[src/rtl/cordic_fmt_pkg.sv]
// Shared number-format constants and state type for the CORDIC float/fixed converters.
package cordic_fmt_pkg;

    localparam int unsigned FIXED_W       = 22;
    localparam int unsigned FRAC_W        = 20;
    localparam int unsigned FLOAT_W       = 32;
    localparam int unsigned EXP_BIAS      = 127;
    // Biased exponent of a Q2.20 value whose magnitude has its MSB set, i.e. [2, 4).
    localparam int unsigned EXP_MAX_FIXED = EXP_BIAS + FIXED_W - 1 - FRAC_W;

    typedef enum logic [1:0] {IDLE, NORM, DONE} f2x_state_t;

    // Two's-complement magnitude; the most negative code maps to itself as an unsigned value.
    function automatic logic [FIXED_W-1:0] fixedAbs(input logic [FIXED_W-1:0] x);
        return x[FIXED_W-1] ? (~x + FIXED_W'(1)) : x;
    endfunction

endpackage

[src/rtl/fixed_to_float_if.sv]
// Operand and result handshake bundle between a producer/consumer and fixed_to_float.
interface fixed_to_float_if;
    import cordic_fmt_pkg::*;

    logic [FIXED_W-1:0] fixedPoint;
    logic               in_valid;
    logic               in_ready;
    logic [FLOAT_W-1:0] floatingPoint;
    logic               out_valid;
    logic               out_ready;

    // Master feeds operands and consumes results.
    modport master (
        output fixedPoint, in_valid, out_ready,
        input  in_ready, floatingPoint, out_valid
    );

    // Slave is the converter itself.
    modport slave (
        input  fixedPoint, in_valid, out_ready,
        output in_ready, floatingPoint, out_valid
    );

endinterface

[src/rtl/fixed_to_float.sv]
// Q2.20 fixed-point to IEEE-754 single converter, normalising one bit per clock.
module fixed_to_float #(
    parameter int unsigned FIXED_W = cordic_fmt_pkg::FIXED_W,
    parameter int unsigned FRAC_W  = cordic_fmt_pkg::FRAC_W
) (
    input logic              clk,
    input logic              reset_n,
    fixed_to_float_if.slave  bus
);
    import cordic_fmt_pkg::*;

    localparam logic [7:0] ExpInit = 8'(EXP_BIAS + FIXED_W - 1 - FRAC_W);

    f2x_state_t         stateQ, stateD;
    logic [FIXED_W-1:0] magQ, magD;
    logic [7:0]         expQ, expD;
    logic               signQ, signD;
    logic [FLOAT_W-1:0] resultQ, resultD;

    logic               accept;
    logic               opZero;
    logic [FIXED_W-1:0] opAbs;

    assign opAbs  = fixedAbs(bus.fixedPoint);
    assign opZero = (bus.fixedPoint == '0);
    assign accept = bus.in_valid && bus.in_ready;

    assign bus.floatingPoint = resultQ;

    // State register.
    always_ff @(posedge clk or negedge reset_n) begin
        if (!reset_n) begin
            stateQ <= IDLE;
        end else begin
            stateQ <= stateD;
        end
    end

    // Next state: a result handed off in DONE can be replaced by a new operand the same edge.
    always_comb begin
        stateD = stateQ;
        unique case (stateQ)
            IDLE: if (accept) stateD = opZero ? DONE : NORM;
            NORM: if (magQ[FIXED_W-1]) stateD = DONE;
            DONE: begin
                if (bus.out_ready) begin
                    if (accept) stateD = opZero ? DONE : NORM;
                    else        stateD = IDLE;
                end
            end
            default: stateD = IDLE;
        endcase
    end

    // Handshake outputs; out_valid comes straight from the state register.
    always_comb begin
        bus.in_ready  = 1'b0;
        bus.out_valid = 1'b0;
        unique case (stateQ)
            IDLE: bus.in_ready = reset_n;
            DONE: begin
                bus.in_ready  = reset_n && bus.out_ready;
                bus.out_valid = 1'b1;
            end
            default: ;
        endcase
    end

    // Datapath next state: load on accept, otherwise shift until the MSB is set.
    always_comb begin
        magD    = magQ;
        expD    = expQ;
        signD   = signQ;
        resultD = resultQ;
        if (accept) begin
            signD = bus.fixedPoint[FIXED_W-1] && !opZero;
            magD  = opAbs;
            expD  = ExpInit;
            if (opZero) resultD = '0;
        end else if (stateQ == NORM) begin
            if (magQ[FIXED_W-1]) begin
                // Leading one is implicit; the 21 remaining bits pad out the 23-bit mantissa.
                resultD = {signQ, expQ, magQ[FIXED_W-2:0], 2'b00};
            end else begin
                magD = magQ << 1;
                expD = expQ - 8'd1;
            end
        end
    end

    // Datapath registers.
    always_ff @(posedge clk or negedge reset_n) begin
        if (!reset_n) begin
            magQ    <= '0;
            expQ    <= '0;
            signQ   <= 1'b0;
            resultQ <= '0;
        end else begin
            magQ    <= magD;
            expQ    <= expD;
            signQ   <= signD;
            resultQ <= resultD;
        end
    end

endmodule
[src/flat_wrapper.sv]
// flat-port wrapper written by rule: the top's interface ports become plain ports
module fixed_to_float_flat import cordic_fmt_pkg::*;
#(
    parameter int unsigned FIXED_W = cordic_fmt_pkg::FIXED_W,
    parameter int unsigned FRAC_W  = cordic_fmt_pkg::FRAC_W
)
  (clk, reset_n, bus_fixedPoint, bus_in_valid, bus_out_ready, bus_in_ready, bus_floatingPoint, bus_out_valid);
  fixed_to_float_if bus_i ();
  input logic clk;
  input logic reset_n;
  input wire logic [$bits(bus_i.fixedPoint)-1:0] bus_fixedPoint;
  input wire logic [$bits(bus_i.in_valid)-1:0] bus_in_valid;
  input wire logic [$bits(bus_i.out_ready)-1:0] bus_out_ready;
  output wire logic [$bits(bus_i.in_ready)-1:0] bus_in_ready;
  output wire logic [$bits(bus_i.floatingPoint)-1:0] bus_floatingPoint;
  output wire logic [$bits(bus_i.out_valid)-1:0] bus_out_valid;
  assign bus_i.fixedPoint = bus_fixedPoint;
  assign bus_i.in_valid = bus_in_valid;
  assign bus_i.out_ready = bus_out_ready;
  assign bus_in_ready = bus_i.in_ready;
  assign bus_floatingPoint = bus_i.floatingPoint;
  assign bus_out_valid = bus_i.out_valid;
  fixed_to_float #(.FIXED_W(FIXED_W), .FRAC_W(FRAC_W)) u_core (.clk(clk), .reset_n(reset_n), .bus(bus_i));
endmodule
[config.mk]
export PLATFORM = ihp-sg13g2
export DESIGN_NAME = fixed_to_float_flat
export DESIGN_NICKNAME = d
export VERILOG_FILES = /design/src/rtl/cordic_fmt_pkg.sv /design/src/rtl/fixed_to_float_if.sv /design/src/rtl/fixed_to_float.sv /design/src/flat_wrapper.sv
export SDC_FILE = /design/constraint.sdc
export NUM_CORES = 1
export LEC_CHECK = 0
export BUFFER_PORTS_ARGS = -buffer_cell sg13g2_buf_2
export CAP_MARGIN = 20
export CORE_MARGIN = 20
export CORE_UTILIZATION = 40
export CTS_CLUSTER_SIZE = 7
export DETAILED_ROUTE_END_ITERATION = 10
export MAX_ROUTING_LAYER = Metal4
export PLACE_DENSITY = 0.65
export SLEW_MARGIN = 20
export SYNTH_ARGS = -nofsm -noshare
export SYNTH_HDL_FRONTEND = slang
export SYNTH_SLANG_ARGS = --single-unit
[constraint.sdc]
create_clock -name clk -period 1.62 [get_ports clk]
set_clock_uncertainty 0.15 [all_clocks]
set_input_delay 0.081 -clock clk [delete_from_list [all_inputs] [get_ports clk]]
set_output_delay 0.081 -clock clk [all_outputs]
set_load 0.01 [all_outputs]
[ihp-sg13g2_excerpts/config.mk]
# Excerpt of ihp-sg13g2/config.mk
# A value set with ?= is a default, which the design's own settings replace.
export DONT_USE_CELLS += \
sg13g2_lgcp_1 \
sg13g2_sighold \
sg13g2_slgcp_1 \
sg13g2_dfrbp_2
export IO_PLACER_V ?= Metal2
export IO_PLACER_H ?= Metal3
export CORE_MARGIN ?= 17.5
export PLACE_DENSITY ?= 0.65
export MIN_ROUTING_LAYER    ?= Metal2
export MAX_ROUTING_LAYER    ?= Metal5
[ihp-sg13g2_excerpts/tech.lef]
# Excerpt of ihp-sg13g2/lef/sg13g2_tech.lef
LAYER Metal1
  TYPE ROUTING ;
  DIRECTION HORIZONTAL ;
  PITCH 0.42 ;
  WIDTH 0.16 ;
END Metal1
LAYER Metal2
  TYPE ROUTING ;
  DIRECTION VERTICAL ;
  PITCH 0.48 ;
  WIDTH 0.20 ;
END Metal2
LAYER Metal3
  TYPE ROUTING ;
  DIRECTION HORIZONTAL ;
  PITCH 0.42 ;
  WIDTH 0.20 ;
END Metal3
LAYER Metal4
  TYPE ROUTING ;
  DIRECTION VERTICAL ;
  PITCH 0.48 ;
  WIDTH 0.20 ;
END Metal4
LAYER Metal5
  TYPE ROUTING ;
  DIRECTION HORIZONTAL ;
  PITCH 0.42 ;
  WIDTH 0.20 ;
END Metal5
# Excerpt of ihp-sg13g2/lef/sg13g2_stdcell.lef
SITE CoreSite
  CLASS CORE ;
  SIZE 0.48 BY 3.78 ;
END CoreSite
[ihp-sg13g2_excerpts/setRC.tcl]
# Excerpt of ihp-sg13g2/setRC.tcl
# Resistance in kohm and capacitance in pF, per um of wire. Final timing uses extracted values instead.
set_layer_rc -layer Metal2 -resistance 2.53519E-03 -capacitance 1.69121E-04
set_layer_rc -layer Metal3 -resistance 1.54329E-03 -capacitance 1.82832E-04
set_layer_rc -layer Metal4 -resistance 6.31424E-04 -capacitance 1.66454E-04
set_layer_rc -layer Metal5 -resistance 6.84051E-04 -capacitance 8.57431E-05
set_wire_rc -signal -resistance 2.07259E-03 -capacitance 1.73072E-04
set_wire_rc -clock -resistance 2.48603E-03 -capacitance 1.44812E-04
[ihp-sg13g2_excerpts/cells.lib]
/* Parts of the Liberty data used for synthesis and timing (excerpt, values as in the source). It
   holds, for a selection of cell families, the type with the most total area after synthesis (run
   1). It also covers part of the worst setup path after layout (run 1). Delay tables are given for
   some arcs of that path. Where several tables fit an arc's edges, the slowest sets its delay;
   tables that set no delay on this path are left out. Other cells, attributes and tables are
   omitted. */
/* ihp-sg13g2/lib/sg13g2_stdcell_typ_1p20V_25C.lib */
library (sg13g2_stdcell_typ_1p20V_25C) {
  delay_model : table_lookup;
  capacitive_load_unit (1,pf);
  leakage_power_unit : "1pW";
  time_unit : "1ns";
  voltage_unit : "1V";
  input_threshold_pct_fall : 50;
  input_threshold_pct_rise : 50;
  nom_temperature : 25;
  nom_voltage : 1.2;
  output_threshold_pct_fall : 50;
  output_threshold_pct_rise : 50;
  slew_lower_threshold_pct_fall : 20;
  slew_lower_threshold_pct_rise : 20;
  slew_upper_threshold_pct_fall : 80;
  slew_upper_threshold_pct_rise : 80;
  operating_conditions (sg13g2_stdcell_typ_1p20V_25C) {
    process : 1;
    temperature : 25;
    voltage : 1.2;
  }
  lu_table_template (TIMING_DELAY_7x7ds1) {
    variable_1 : input_net_transition;
    variable_2 : total_output_net_capacitance;
  }
  cell (sg13g2_dfrbpq_1) {
    area : 48.9888;
    cell_leakage_power : 510.516;
    pin (Q) {
      direction : "output";
      function : "IQ";
    }
    pin (CLK) {
      direction : "input";
      capacitance : 0.00276968;
    }
    pin (D) {
      direction : "input";
      capacitance : 0.00141962;
    }
    pin (RESET_B) {
      direction : "input";
      capacitance : 0.00508666;
    }
    ff (IQ,IQN) {
      clear : "RESET_B'";
      clocked_on : "CLK";
      next_state : "D";
    }
  }
  cell (sg13g2_dlygate4sd3_1) {
    area : 16.3296;
    pin (X) {
      direction : "output";
      function : "A";
      timing () {
        related_pin : "A";
        timing_sense : positive_unate;
        timing_type : combinational;
        cell_fall (TIMING_DELAY_7x7ds1) {
          index_1 ("0.0186, 0.0966, 0.174, 0.3294, 0.6408, 1.263, 2.5074");
          index_2 ("0.001, 0.0234, 0.039, 0.0648, 0.108, 0.18, 0.3");
          values ( \
            "0.35893, 0.437052, 0.476526, 0.536837, 0.634141, 0.794506, 1.061", \
            "0.402075, 0.480173, 0.51913, 0.579847, 0.677245, 0.837373, 1.10383", \
            "0.438218, 0.516379, 0.555918, 0.616099, 0.71346, 0.873871, 1.14025", \
            "0.499116, 0.577275, 0.61644, 0.677031, 0.774362, 0.93469, 1.20117", \
            "0.593103, 0.671387, 0.710501, 0.770994, 0.868489, 1.02876, 1.29527", \
            "0.727564, 0.805561, 0.84478, 0.905353, 1.00285, 1.16316, 1.42966", \
            "0.90967, 0.988401, 1.02775, 1.08858, 1.18601, 1.34632, 1.61288" \
          );
        }
      }
    }
    pin (A) {
      direction : "input";
      capacitance : 0.00150175;
    }
  }
  cell (sg13g2_nand2_1) {
    area : 7.2576;
    cell_leakage_power : 81.2456;
    pin (Y) {
      direction : "output";
      function : "!(A*B)";
    }
    pin (A) {
      direction : "input";
      capacitance : 0.00288593;
    }
    pin (B) {
      direction : "input";
      capacitance : 0.00297812;
    }
  }
  cell (sg13g2_o21ai_1) {
    area : 9.072;
    cell_leakage_power : 126.64;
    pin (Y) {
      direction : "output";
      function : "!((A1+A2)*B1)";
      timing () {
        related_pin : "B1";
        timing_sense : negative_unate;
        timing_type : combinational;
        when : "(!A1 * A2)";
        cell_fall (TIMING_DELAY_7x7ds1) {
          index_1 ("0.0186, 0.0966, 0.174, 0.3294, 0.6408, 1.263, 2.5074");
          index_2 ("0.001, 0.0234, 0.039, 0.0648, 0.108, 0.18, 0.3");
          values ( \
            "0.0305325, 0.125421, 0.189685, 0.295857, 0.473533, 0.769475, 1.2627", \
            "0.0513187, 0.164905, 0.230136, 0.336448, 0.514298, 0.81075, 1.30396", \
            "0.0623565, 0.198658, 0.268314, 0.376429, 0.554242, 0.850408, 1.34397", \
            "0.0764785, 0.250706, 0.332275, 0.450627, 0.633447, 0.929889, 1.42266", \
            "0.0946925, 0.325776, 0.429484, 0.57201, 0.778373, 1.08925, 1.58432", \
            "0.116567, 0.429012, 0.565673, 0.750947, 1.00547, 1.36629, 1.89842", \
            "0.139551, 0.558188, 0.747135, 0.995308, 1.33004, 1.78661, 2.42144" \
          );
        }
      }
    }
    pin (A1) {
      direction : "input";
      capacitance : 0.00337155;
    }
    pin (A2) {
      direction : "input";
      capacitance : 0.0033406;
    }
    pin (B1) {
      direction : "input";
      capacitance : 0.00320963;
    }
  }
  cell (sg13g2_xor2_1) {
    area : 14.5152;
    pin (X) {
      direction : "output";
      function : "(A^B)";
      timing () {
        related_pin : "B";
        timing_sense : positive_unate;
        timing_type : combinational;
        when : "!A";
        cell_fall (TIMING_DELAY_7x7ds1) {
          index_1 ("0.0186, 0.0966, 0.174, 0.3294, 0.6408, 1.263, 2.5074");
          index_2 ("0.001, 0.0234, 0.039, 0.0648, 0.108, 0.18, 0.3");
          values ( \
            "0.0809645, 0.141876, 0.177067, 0.234528, 0.330408, 0.490294, 0.756544", \
            "0.112178, 0.174534, 0.210026, 0.267472, 0.363279, 0.522967, 0.78912", \
            "0.133433, 0.197358, 0.233275, 0.290774, 0.386687, 0.546587, 0.812502", \
            "0.163567, 0.230612, 0.266597, 0.324382, 0.420676, 0.5805, 0.846538", \
            "0.203263, 0.277128, 0.313833, 0.37142, 0.467291, 0.6271, 0.893498", \
            "0.253888, 0.337879, 0.376417, 0.43392, 0.530161, 0.689753, 0.955462", \
            "0.313236, 0.417072, 0.460775, 0.52154, 0.618794, 0.779204, 1.04564" \
          );
        }
      }
    }
    pin (A) {
      direction : "input";
      capacitance : 0.00574527;
    }
    pin (B) {
      direction : "input";
      capacitance : 0.00513561;
    }
  }
}
# ---- Word level (Yosys, flattened, before mapping)
# Cells that the tools add are included.
dict set report word_totals {
  wordCells 46
  input_bits 26
  regBits 65
  out_inout_bits 34
}
dict set report op_classes {
  mux 19
  add_sub_neg 2
  eq_ne 7
  n_reduce_logical 11
  n_bitwise 1
}
# operator count
set ops {}
lappend ops {{32-bit two-way mux} 4}
lappend ops {{22-bit two-way mux} 4}
lappend ops {{8-bit two-way mux} 3}
lappend ops {{22-bit by 1-bit adder with 22-bit output (second input constant)} 1}
lappend ops {{22-bit zero test} 1}
lappend ops {{22-bit NOT} 1}
lappend ops {{2-bit two-way mux} 5}
lappend ops {{8-bit by 1-bit subtractor with 8-bit output (second input constant)} 1}
lappend ops {{2-bit inequality test (second input constant)} 3}
lappend ops {{2-bit case mux with 3 select lines} 1}
lappend ops {{3-bit AND reduction} 2}
lappend ops {{2-bit by 1-bit inequality test with 1-bit output (second input constant)} 2}
lappend ops {{2-bit nonzero test} 2}
lappend ops {{1-bit logical AND} 3}
lappend ops {{2-bit by 1-bit equality test with 1-bit output (second input constant)} 1}
lappend ops {{2-bit equality test (second input constant)} 1}
lappend ops {{2-bit zero test} 1}
lappend ops {{1-bit case mux with 2 select lines} 1}
lappend ops {{2-bit AND reduction} 1}
lappend ops {{1-bit zero test} 1}
lappend ops {{1-bit two-way mux} 1}

# ---- Depth between registers and ports, before layout
# Gate-level depths: netlist (run 1).
dict set report logic_depth {
  depth_word 6
  ltp_mapped 7
  depth_no_buf 5
}

# ---- Worst setup path after synthesis (run 1)
# OpenSTA, ideal clock, no wires.
dict set report synth_timing {
  path_type {input -> register}
  startpoint {input port bus_fixedPoint[1]}
  endpoint {register u_core.magQ[20]}
  path_buffers 1
  required_ns 1.341
  setup_ns 0.129
  slack_ns 0.349
  cell_stages 6
  arrival_ns 0.992
  cell_sequence {nor4_2 nand4_1 buf_2 nor4_1 mux2_1 nor3_1}
}
dict set report synth_between {
  elab_chain_len 4
}
# element line_no
set synth_lines {}
lappend synth_lines {{start, declared} flat_wrapper.sv:11} ;# input wire logic [$bits(bus_i.fixedPoint)-1:0] bus_fixedPoint;
lappend synth_lines {{22-bit NOT} cordic_fmt_pkg.sv:15} ;# return x[FIXED_W-1] ? (~x + FIXED_W'(1)) : x;
lappend synth_lines {{22-bit by 1-bit adder with 22-bit output} cordic_fmt_pkg.sv:15}
lappend synth_lines {{22-bit two-way mux} cordic_fmt_pkg.sv:15}
lappend synth_lines {{22-bit two-way mux} fixed_to_float.sv:75} ;# if (accept) begin
lappend synth_lines {{end signal, assigned} fixed_to_float.sv:99} ;# magQ <= magD;
lappend synth_lines {{end, declared} fixed_to_float.sv:15} ;# logic [FIXED_W-1:0] magQ, magD;
# No other way between the ends.
# A chain may end at the register's enable or synchronous reset.

# ---- Final worst setup path (run 1)
dict set report layout_timing {
  startpoint {input port bus_fixedPoint[21]}
  endpoint {register u_core.magQ[3]}
}
dict set report layout_between {
  elab_chain_len 2
}
# element line_no
set layout_lines {}
lappend layout_lines {{22-bit two-way mux} cordic_fmt_pkg.sv:15}
lappend layout_lines {{22-bit two-way mux} fixed_to_float.sv:75}
# No other way between the ends.

# ---- The excerpt's cells in the synthesized netlist (run 1)
# lib_cell count total_area_um2
set synth_cells_by_type {}
lappend synth_cells_by_type {dfrbpq_1 63 3086.3}
lappend synth_cells_by_type {nand2_1 80 580.6}
lappend synth_cells_by_type {o21ai_1 56 508.0}
lappend synth_cells_by_type {xor2_1 15 217.7}
lappend synth_cells_by_type {{types not in the excerpt (23)} 149 1665.6}
lappend synth_cells_by_type {total 363 6058.3}

# ---- Slew, load and delay along the final worst setup path (run 1)
# With extracted wires. A load is pins plus wire; the timer also models wire resistance, so a delay can differ from the table's value at that load.
dict set report layout_launch {
  path_type {input -> register}
  port_arrival_ns 0.0810
}
# lib_cell pins edges wire_delay_in_ns input_transition_ns fanout output_load_pF arc_delay_ns out_arrival_ns
set layout_arcs {}
lappend layout_arcs {dlygate4sd3_1 {A to X} {rise to rise} 0.0000 0.0000 1 0.0036 0.3444 0.4254}
lappend layout_arcs {buf_2 {A to X} {rise to rise} 0.0000 0.0366 3 0.0138 0.0843 0.5098}
lappend layout_arcs {buf_1 {A to X} {rise to rise} 0.0002 0.0390 7 0.0285 0.1382 0.6481}
lappend layout_arcs {buf_1 {A to X} {rise to rise} 0.0005 0.1220 8 0.0408 0.2049 0.8535}
lappend layout_arcs {o21ai_1 {B1 to Y} {rise to fall} 0.0003 0.1716 1 0.0060 0.0923 0.9461}
lappend layout_arcs {xor2_1 {B to X} {fall to fall} 0.0000 0.0700 1 0.0038 0.1093 1.0554}
lappend layout_arcs {dlygate4sd3_1 {A to X} {fall to fall} 0.0000 0.0558 1 0.0071 0.4008 1.4563}
lappend layout_arcs {o21ai_1 {A2 to Y} {fall to rise} 0.0001 0.0483 1 0.0071 0.1132 1.5696}
dict set report layout_path_end {
  arrival_ns 1.5697
  required_ns 1.6570
  slack_ns 0.0874
}

==> flow_metrics.py, run 1 <==
metrics = {
    "logic_synthesis": {
        "ys_warn_count": 1,
        "avgSynthCellArea_um2": 16.7,
        "synth_seq_cells": 63,
        "synth_most_common_cell": "nand2_1",
        "netlist_area_um2": 6060,
        "synth_common_cells": "nand2_1, dfrbpq_1, o21ai_1, mux2_1, buf_1",
        "ys_seq_area_share_pct": 50.9,
        "synth_area_leader_cell": "dfrbpq_1",
        "synth_top_area_share_pct": 50.9,
        "synthCells": 363,
        "synthFlopType": "dfrbpq_1",
        "yosys-top-cells-area": "dfrbpq_1, nand2_1, o21ai_1",
        "synth.distinct_cells": 27,
    },
    "grt": {
        "grt_pass1_wl_um": 18400,
        "grt_max_degree": 17,
        "grt_pass1_vias": 3053,
        "overflow": 0,
        "antenna_found_initial": 0,
        "track_usage_pct": 8.52,
    },
    "cells_and_area": {
        "drive_gt1_share_pct": 17.3,
        "final_cell_area_um2": 7690,
        "n_fill_cell": 816,
        "antennaDiodeCount": 0,
        "synthToLayoutAreaGrowth_pct": 27.0,
        "fin_nets": 523,
    },
    "power_and_ir_drop": {
        "peakVddDrop_mv": 12.4,
        "p_comb_share_pct": 26.6,
        "pwr_density_cell_nw_per_um2": 793,
        "power_switching_mw": 1.48,
        "power.internal_mw": 4.62,
        "seqPwrFrac_pct": 54.5,
        "clkPwrFrac_pct": 18.9,
        "leakage_nw": 468,
        "p_sw_share_pct": 24.2,
    },
    "routing": {
        "viasPerCell": 5.76,
        "drtAntennaViolNets": 0,
        "wl_um": 11400,
        "first_pass_iters": 4,
        "wirelength_metal2_um": 6360,
        "wl_metal4_um": 105,
        "num_vias": 2856,
        "wire_per_inst_um": 23.0,
        "drt-initial-drc-count": 123,
        "drc": 0,
        "wl_metal3_um": 4970,
    },
    "place": {
        "hpwlAfterDp_um": 8750,
        "place.gp.congestion": 0.628,
        "dpl_worst_slack_ps": 19.7,
        "place_area_um2": 6720,
        "port_buffers": 57,
    },
    "critical_path": {
        "cp_top_family": "buffers and inverters",
        "critPathCaptureType": "flip-flop",
        "critPathSlowestCell": "dlygate4sd3_1",
        "critPathMaxStageDelay_ps": 400,
        "critPathLaunchType": "input pin",
        "crit_type": "input pin to flip-flop",
        "crit_required_ps": 1660,
        "crit_fanout": 8,
        "crit_chain": "dlygate4sd3_1, buf_2, buf_1, buf_1, o21ai_1, xor2_1, dlygate4sd3_1, o21ai_1",
        "worst_ep_arrival_time_ps": 1570,
        "critical_path_buf_inv_count": 5,
    },
    "floorplanning": {
        "n_tap_cell": 0,
        "io_pins": 60,
        "start_util_pct": 42.1,
        "dieArea_um2": 26600,
        "die_h_um": 163,
        "rows": 31,
        "coreArea_um2": 14400,
        "fp.dieW_um": 163,
    },
    "job": {
        "max-cap-violations": 0,
    },
    "sta": {
        "period_share_pct": 94.6,
        "fin_crit_ps": 1530,
        "final.setup.worst_slack_ps": 87.4,
        "tns_ps": 0,
        "setup_viol": 0,
        "hold_viol_final": 0,
        "fmax_mhz": 652,
        "holdWs_ps": 71.2,
        "tightest_slew_ps": 241,
        "drv_fanout": 1,
        "slew_headroom_pct": 90.4,
        "maxSlewViolCount": 0,
    },
    "min_path": {
        "hp-class": "input pin to flip-flop",
    },
    "cts": {
        "cts-htree-levels": 4,
        "clock-root-buffer": "buf_4",
        "cts.sinks": 63,
        "numCtsBuffers": 17,
        "clock_latency_ps": 330,
        "path_clk_slew_ps": 30,
        "cts_buffer_depth": 2,
        "cts_tree": "built",
    },
    "run_status": {
        "violations": "max-fanout violations",
        "status": "finished with violations",
    },
}
==> state kept, by name, summed over array words and instances, names as in the netlist <==
name                      cells
u_core.magQ                  22
u_core.expQ                   8
u_core.signQ                  1
u_core.stateQ                 2
u_core.bus.floatingPoint     30
==> cells in the final DEF (no fill, tap or decap) <==
cell type	instances
a221oi_1	1
buf_2	62
o21ai_1	56
or3_1	3
inv_1	6
dfrbpq_1	63
nor4_2	3
and4_1	1
xor2_1	15
or2_1	6
nor2_1	21
and3_1	7
tielo	2
dlygate4sd3_1	31
buf_8	19
nor3_1	18
and2_1	2
nand3_1	3
nor4_1	4
nand2b_1	4
buf_1	43
nor2b_1	4
xnor2_1	4
mux2_1	26
buf_4	2
nand2_1	80
or4_1	2
nand4_1	2
a21oi_1	5
dlygate4sd2_1	1
==> cell type report <==
cell class	instances	area, um^2	area share [%]
clock buffer	17	392	5.10
sequential	63	3090	40.1
inverter	5	27.2	0.354
clock inverter	1	5.44	0.0708
multi-input combinational	267	2690	34.9
timing repair buffer	141	1480	19.2
tie	2	14.5	0.189
==> final timing paths <==
path | startpoint | end | slack [ps] | depth (start not counted)
worst max-delay path | bus_fixedPoint[21] | u_core.magQ[3] | 90 | 8
worst min-delay path | bus_fixedPoint[1] | u_core.magQ[6] | 70 | 7
worst max register to register | u_core.stateQ[0] | u_core.magQ[3] | 270 | 7
worst min register to register | u_core.signQ | u_core.bus.floatingPoint[31] | 140 | 2
max in group asynchronous | reset_n | u_core.magQ[0] | 380 | 5
min in group asynchronous | reset_n | u_core.bus.floatingPoint[23] | 300 | 3
==> worst reg2reg max path, delay by kind of cell, from the launching register on <==
kind | cells | stage delay [ps]
flip-flops | 1 | 210
AO/OA/AOI/OAI | 1 | 70
AND/OR/NAND/NOR | 3 | 320
buffers and inverters | 2 | 280
multiplexers | 1 | 190
==> power groups by stage <==
stage	Sequential (mW)	Combinational [mW]	Clock (mW)
2_1_floorplan	3.33	0.959	0
3_3_place_gp	3.34	1.56	0
3_5_place_dp	3.35	1.57	0
4_1_cts	3.33	1.64	1.17
5_1_grt	3.38	1.83	1.24
6_report	3.32	1.62	1.15
==> what timing repair did <==
action | 4_1_cts | 5_1_grt
setup endpoints to repair | 0 | 7
setup buffers | 0 | 5
hold buffers | 33 | 0
hold endpoints to repair | 27 | 0
gates resized for setup | 0 | 3
==> metal layers <==
metal	vias up	global-route usage, %	share of wire, %
Metal1	1540	-	-
Metal2	1282	15.9	56
Metal3	34	9.39	43
Metal4	0	0	0.92
Metal5	-	-	0
==> stage by stage <==
step	instances	utilization, %	power [mW]
floorplan	364	-	4.29
global placement	441	46.7	4.89
detailed placement	441	46.7	4.92
CTS	492	53.2	6.15
global route	496	53.4	6.45
finish	496	53.4	6.10
==> kinds of logic after synthesis <==
group / count (synthesis) / share of synthesized area, %
other: 1 / 0.120
AND/OR/NAND/NOR: 160 / 22.4
flip-flops: 63 / 50.9
AO/OA/AOI/OAI: 62 / 9.37
XOR/XNOR: 19 / 4.55
multiplexers: 26 / 7.79
buffers and inverters: 32 / 4.79
No activity file was read; power rests on OpenSTA's default activity.
==> run 2, diff against run 1 <==
--- a/config.mk
+++ b/config.mk
@@ -12,7 +12,7 @@
 export CTS_CLUSTER_SIZE = 7
 export DETAILED_ROUTE_END_ITERATION = 10
 export MAX_ROUTING_LAYER = Metal4
-export PLACE_DENSITY = 0.65
+export PLACE_DENSITY = 0.67
 export SLEW_MARGIN = 20
 export SYNTH_ARGS = -nofsm -noshare
 export SYNTH_HDL_FRONTEND = slang
==> constraint.sdc (replaced) <==
create_clock -name clk -period 1.4 [get_ports clk]
set_clock_uncertainty 0.15 [all_clocks]
set_input_delay 0.07 -clock clk [delete_from_list [all_inputs] [get_ports clk]]
set_output_delay 0.07 -clock clk [all_outputs]
set_load 0.01 [all_outputs]
==> flow_metrics.py, run 2 (synthesis results as in run 1) <==
metrics = {
    "run_status": {
        "status": "finished with violations",
        "violations": "max-fanout violations",
    },
    "routing": {
        "viasPerCell": 5.63,
        "wl_um": 11500,
        "wl_metal3_um": 4870,
        "drtAntennaViolNets": 0,
        "drt-initial-drc-count": 140,
        "num_vias": 2841,
        "first_pass_iters": 4,
        "wirelength_metal2_um": 6380,
        "wl_metal4_um": 231,
        "drc": 0,
        "wire_per_inst_um": 22.7,
    },
    "cts": {
        "clock_latency_ps": 330,
        "numCtsBuffers": 17,
        "cts_tree": "built",
        "path_clk_slew_ps": 30,
        "cts_buffer_depth": 2,
        "cts.sinks": 63,
        "cts-htree-levels": 4,
        "clock-root-buffer": "buf_4",
    },
    "power_and_ir_drop": {
        "leakage_nw": 463,
        "peakVddDrop_mv": 9.42,
        "pwr_density_cell_nw_per_um2": 903,
    },
    "critical_path": {
        "critPathMaxStageDelay_ps": 390,
        "crit_fanout": 3,
        "worst_ep_arrival_time_ps": 1380,
        "critPathSlowestCell": "dlygate4sd3_1",
        "crit_required_ps": 1450,
        "critPathLaunchType": "input pin",
        "crit_type": "input pin to flip-flop",
        "crit_chain": "buf_2, dlygate4sd3_1, buf_1, or2_1, o21ai_1, xor2_1, dlygate4sd3_1, o21ai_1",
        "critPathCaptureType": "flip-flop",
    },
    "cells_and_area": {
        "fin_nets": 532,
        "finalNonFillerCells": 505,
        "synthToLayoutAreaGrowth_pct": 29.4,
        "antennaDiodeCount": 0,
        "final_cell_mix": "nand2_1, buf_2, dfrbpq_1, o21ai_1, buf_1",
        "n_fill_cell": 801,
        "largest_register_ffs": 30,
        "mostFrequentLayoutCell": "nand2_1",
        "drive_gt1_share_pct": 19.0,
    },
    "floorplanning": {
        "coreArea_um2": 14400,
        "dieArea_um2": 26600,
        "fp.dieW_um": 163,
        "n_tap_cell": 0,
        "start_util_pct": 42.1,
        "io_pins": 60,
        "rows": 31,
        "die_h_um": 163,
    },
    "grt": {
        "grt_pass1_vias": 2998,
        "track_usage_pct": 8.57,
        "grt_pass1_wl_um": 18600,
        "antenna_found_initial": 0,
        "overflow": 0,
        "grt_max_degree": 17,
    },
    "sta": {
        "maxSlewViolCount": 0,
        "slew_headroom_pct": 86.0,
        "fin_crit_ps": 1330,
        "final.setup.worst_slack_ps": 73.8,
        "setup_viol": 0,
        "drv_fanout": 1,
        "period_share_pct": 94.7,
        "fmax_mhz": 754,
        "hold_viol_final": 0,
        "tightest_slew_ps": 351,
        "rsz0062_at_grt": "false",
    },
    "place": {
        "hpwlAfterDp_um": 9030,
        "place.gp.congestion": 0.625,
        "dpl_worst_slack_ps": -50.8,
        "port_buffers": 57,
        "dp_cells": 458,
    },
    "job": {
        "max-cap-violations": 0,
    },
    "min_path": {
        "hp-class": "input pin to flip-flop",
    },
}
## run 2: changes by cell type in the layout (fill, tap and decap cells not counted), sizes merged
cell / previous run / this run
dlygate4sd3: 31 / 26
buf: 126 / 141
dlygate4sd2: 1 / 0
## run 2: cell type report
type / count / area (um^2) / area share (%)
Tie cell: 2 / 14.5 / 0.185
Clock buffer: 17 / 392 / 5.00
Multi-Input combinational cell: 267 / 2690 / 34.3
Clock inverter: 1 / 5.44 / 0.0694
Sequential cell: 63 / 3090 / 39.4
Timing Repair Buffer: 150 / 1630 / 20.7
Inverter: 5 / 27.2 / 0.347
## run 2: layer usage
metal   vias to the layer above  global-route usage (%)  share of wire [%]
Metal3                       40                    9.45                 42
Metal1                     1566                       -                  -
Metal5                        -                       -                  0
Metal2                     1235                    16.0                 56
Metal4                        0                       0                2.0
## run 2: report_power, final
group          internal, mW  switching (mW)  total [mW]
logic                 0.985           0.903        1.89
registers              3.52           0.338        3.86
clock network         0.860           0.468        1.33
## run 2: critical path: cells and delay by family
kind	cells	cell delay, ps
buf+inv	4	940
compound gates	2	170
xor+xnor	1	80
simple gates	1	120
## run 2: repair_timing
item | CTS | global route
resized for setup | 0 | 3
setup endpoints to repair | 0 | 28
endpoints found under the hold margin | 29 | 0
hold buffers | 26 | 0
setup buffers | 0 | 3
## run 2: stage by stage
stage | setup TNS [ps] | cell area, um^2 | total power, mW | hold slack [ps] | utilization (%)
after global placement | -871 | 6980 | 5.71 | 134 | 48.5
after floorplan | 0 | 6070 | 4.96 | 17.0 | -
after global routing | 0 | 7840 | 7.50 | 17.1 | 54.4
final | 0 | 7840 | 7.08 | 5.87 | 54.4
after CTS | 0 | 7800 | 7.16 | 1.22 | 54.2
after detailed placement | -1160 | 6980 | 5.75 | 137 | 48.5
## run 2: final timing paths
path / start / to / slack, ps / depth (start not counted)
setup reg to reg: u_core.stateQ[1] / u_core.magQ[13] / 130 / 7
hold / removal: bus_fixedPoint[10] / u_core.magQ[11] / 6 / 5
hold reg to reg: u_core.bus.floatingPoint[23] / u_core.bus.floatingPoint[23] / 140 / 2
max in group asynchronous: reset_n / u_core.expQ[3] / 190 / 5
min in group asynchronous: reset_n / u_core.stateQ[0] / 350 / 3
setup / recovery: bus_fixedPoint[0] / u_core.magQ[3] / 70 / 8
==> run 3, diff against run 2 <==
--- a/config.mk
+++ b/config.mk
@@ -5,14 +5,16 @@
 export SDC_FILE = /design/constraint.sdc
 export NUM_CORES = 1
 export LEC_CHECK = 0
+export ABC_AREA = 1
 export BUFFER_PORTS_ARGS = -buffer_cell sg13g2_buf_2
 export CAP_MARGIN = 20
+export CORE_ASPECT_RATIO = 0.75
 export CORE_MARGIN = 20
 export CORE_UTILIZATION = 40
 export CTS_CLUSTER_SIZE = 7
 export DETAILED_ROUTE_END_ITERATION = 10
 export MAX_ROUTING_LAYER = Metal4
-export PLACE_DENSITY = 0.67
+export PLACE_DENSITY = 0.68
 export SLEW_MARGIN = 20
 export SYNTH_ARGS = -nofsm -noshare
 export SYNTH_HDL_FRONTEND = slang
==> flow_metrics.py, run 3 <==
metrics = {
    "run_status": {
        "status": "finished with violations",
        "violations": "max-fanout violations, negative setup slack",
    },
    "critical_path": {
        "crit_required_ps": 1450,
        "critPathLaunchType": "flip-flop",
        "timing.rr.end": "u_core.stateQ[1]",
        "timing.rr.start": "u_core.stateQ[1]",
        "critical_path_buf_inv_count": 13,
        "cpMostUsedCell": "buf_1",
        "crit_fanout": 2,
        "critPathCaptureType": "flip-flop",
        "critPathSlowestCell": "dfrbpq_2",
        "crit_chain": "inv_2, nor2_2, inv_2, buf_1, buf_1, buf_1, buf_1, buf_1, buf_1, buf_1, buf_1, buf_1, buf_1, buf_1, o21ai_1",
        "critPathMaxStageDelay_ps": 190,
        "reg2reg_setup_slack_ps": -70,
        "reg2reg_depth": 15,
        "crit_type": "flip-flop to flip-flop",
        "cp_top_family": "buffers and inverters",
        "worst_ep_arrival_time_ps": 1520,
    },
    "logic_synthesis": {
        "avgSynthCellArea_um2": 15.4,
        "synth.distinct_cells": 22,
        "ys_warn_count": 1,
        "synthFlopType": "dfrbpq_1",
        "synth_top_area_share_pct": 54.3,
        "yosys-top-cells-area": "dfrbpq_1, o21ai_1, nand2_1",
        "synthCells": 369,
        "synth_most_common_cell": "o21ai_1",
        "synth_common_cells": "o21ai_1, dfrbpq_1, nand2_1, inv_1, nor2_1",
        "netlist_area_um2": 5690,
        "synth_seq_cells": 63,
        "ys_seq_area_share_pct": 54.3,
        "synth_area_leader_cell": "dfrbpq_1",
    },
    "routing": {
        "num_vias": 3114,
        "wire_per_inst_um": 24.1,
        "drt-initial-drc-count": 159,
        "drtAntennaViolNets": 0,
        "wl_um": 12900,
        "wirelength_metal2_um": 6210,
        "first_pass_iters": 4,
        "wl_metal3_um": 6300,
        "wl_metal4_um": 429,
        "highest_layer": "Metal4",
        "viasPerCell": 5.79,
        "drc": 0,
    },
    "cts": {
        "cts-htree-levels": 4,
        "cts_buffer_depth": 2,
        "cts_tree": "built",
        "clock-root-buffer": "buf_4",
        "clock_latency_ps": 330,
        "numCtsBuffers": 17,
        "path_clk_slew_ps": 30,
        "cts.sinks": 63,
    },
    "grt": {
        "track_usage_pct": 9.54,
        "grt_pass1_wl_um": 19500,
        "grt_pass1_vias": 3201,
        "grt_max_degree": 17,
        "antenna_found_initial": 0,
        "overflow": 0,
    },
    "floorplanning": {
        "n_tap_cell": 0,
        "dieArea_um2": 25500,
        "rows": 26,
        "coreArea_um2": 13500,
        "io_pins": 60,
        "start_util_pct": 42.1,
        "die_h_um": 143,
        "fp.dieW_um": 178,
    },
    "cells_and_area": {
        "postLayoutCoreUtil_pct": 57.2,
        "final_cell_area_um2": 7710,
        "n_fill_cell": 750,
        "largest_register_ffs": 30,
        "mostFrequentLayoutCell": "o21ai_1",
        "drive_gt1_share_pct": 23.6,
        "synthToLayoutAreaGrowth_pct": 35.7,
        "fin_nets": 565,
        "final_cell_mix": "o21ai_1, buf_2, buf_1, dfrbpq_1, inv_1",
        "antennaDiodeCount": 0,
    },
    "sta": {
        "tightest_slew_ps": 241,
        "period_share_pct": 105,
        "drv_fanout": 1,
        "rsz0062_at_grt": "true",
        "tns_ps": -681,
        "holdWs_ps": 16.8,
        "slew_headroom_pct": 90.4,
        "fin_crit_ps": 1470,
        "hold_viol_final": 0,
        "fmax_mhz": 679,
        "maxSlewViolCount": 0,
        "setup_viol": 32,
        "final.setup.worst_slack_ps": -72.5,
    },
    "power_and_ir_drop": {
        "clkPwrFrac_pct": 18.2,
        "p_comb_share_pct": 28.6,
        "seqPwrFrac_pct": 53.1,
        "p_sw_share_pct": 27.0,
        "leakage_nw": 414,
        "peakVddDrop_mv": 6.81,
        "pwr_density_cell_nw_per_um2": 958,
        "power.internal_mw": 5.40,
        "power_switching_mw": 1.99,
    },
    "place": {
        "hpwlAfterDp_um": 9330,
        "place.gp.congestion": 0.616,
        "port_buffers": 57,
        "place_area_um2": 6480,
    },
    "min_path": {
        "hold_path_depth": 7,
        "hp-class": "input pin to flip-flop",
        "min_from": "bus_fixedPoint[0]",
        "min_to": "u_core.magQ[5]",
    },
    "job": {
        "max-cap-violations": 0,
    },
}
[run 3: cell type report]
class	instances	area [um^2]	share of cell area, %
clock buffers	17	392	5.08
clock inverters	1	5.44	0.0706
inverters	51	285	3.69
multi-input cells	235	2180	28.3
flip-flops and latches	63	3090	40.0
tie cells	2	14.5	0.188
repair buffers	169	1750	22.6
[run 3: tightest hold or removal path, delay by kind of cell]
family,cells,cell delay (ps)
compound gates,1,40
simple gates,4,210
buf+inv,2,130
[run 3: how the worst max path moves through the flow]
stage | from | to | cells past startpoint
after floorplan | bus_fixedPoint[1] | u_core.bus.floatingPoint[31] | 12
after global placement | bus_fixedPoint[1] | u_core.bus.floatingPoint[4] | 13
after detailed placement | bus_fixedPoint[1] | u_core.bus.floatingPoint[15] | 13
after CTS | bus_fixedPoint[1] | u_core.bus.floatingPoint[16] | 13
after global routing | u_core.stateQ[1] | u_core.stateQ[1] | 15
final | u_core.stateQ[1] | u_core.stateQ[1] | 15
[run 3: timing repair]
action	4_1_cts	5_1_grt
hold endpoints to repair	26	1
endpoints found under the setup margin	41	50
pin swaps	0	6
resized for setup	3	44
setup buffers	2	22
hold buffers	27	1
[run 3: through the flow]
stage | total power, mW | instances | setup WS [ps]
6_report | 7.39 | 538 | -72.5
3_3_place_gp | 5.70 | 470 | -285
5_1_grt | 7.80 | 538 | -135
2_1_floorplan | 4.99 | 370 | -299
4_1_cts | 7.19 | 517 | 4.16
3_5_place_dp | 5.77 | 470 | -391
[run 3: power by group through the flow]
| stage | Clock (mW) | Sequential [mW] | Combinational, mW |
|---|---|---|---|
| after CTS | 1.37 | 3.90 | 1.92 |
| after global routing | 1.44 | 3.99 | 2.37 |
| final | 1.35 | 3.93 | 2.12 |
| after global placement | 0 | 3.91 | 1.79 |
| after detailed placement | 0 | 3.92 | 1.85 |
| after floorplan | 0 | 3.92 | 1.07 |
[run 3: kinds of logic (layout without fill, tap and decap cells)]
| family | Yosys count | after routing | synth area share (%) |
|---|---|---|---|
| buffers and inverters | 70 | 238 | 8.84 |
| DFF | 63 | 63 | 54.3 |
| and+or+nand+nor | 112 | 112 | 16.0 |
| AOI/OAI and AO/OA | 118 | 118 | 19.5 |
| xor gates and xnor gates | 5 | 5 | 1.28 |
| other | 1 | 2 | 0.128 |
[run 3: metal layers]
layer,up-vias,GRT usage (%)
Metal2,1416,15.3
Metal1,1617,-
Metal4,0,0
Metal3,81,12.3
Metal5,-,-
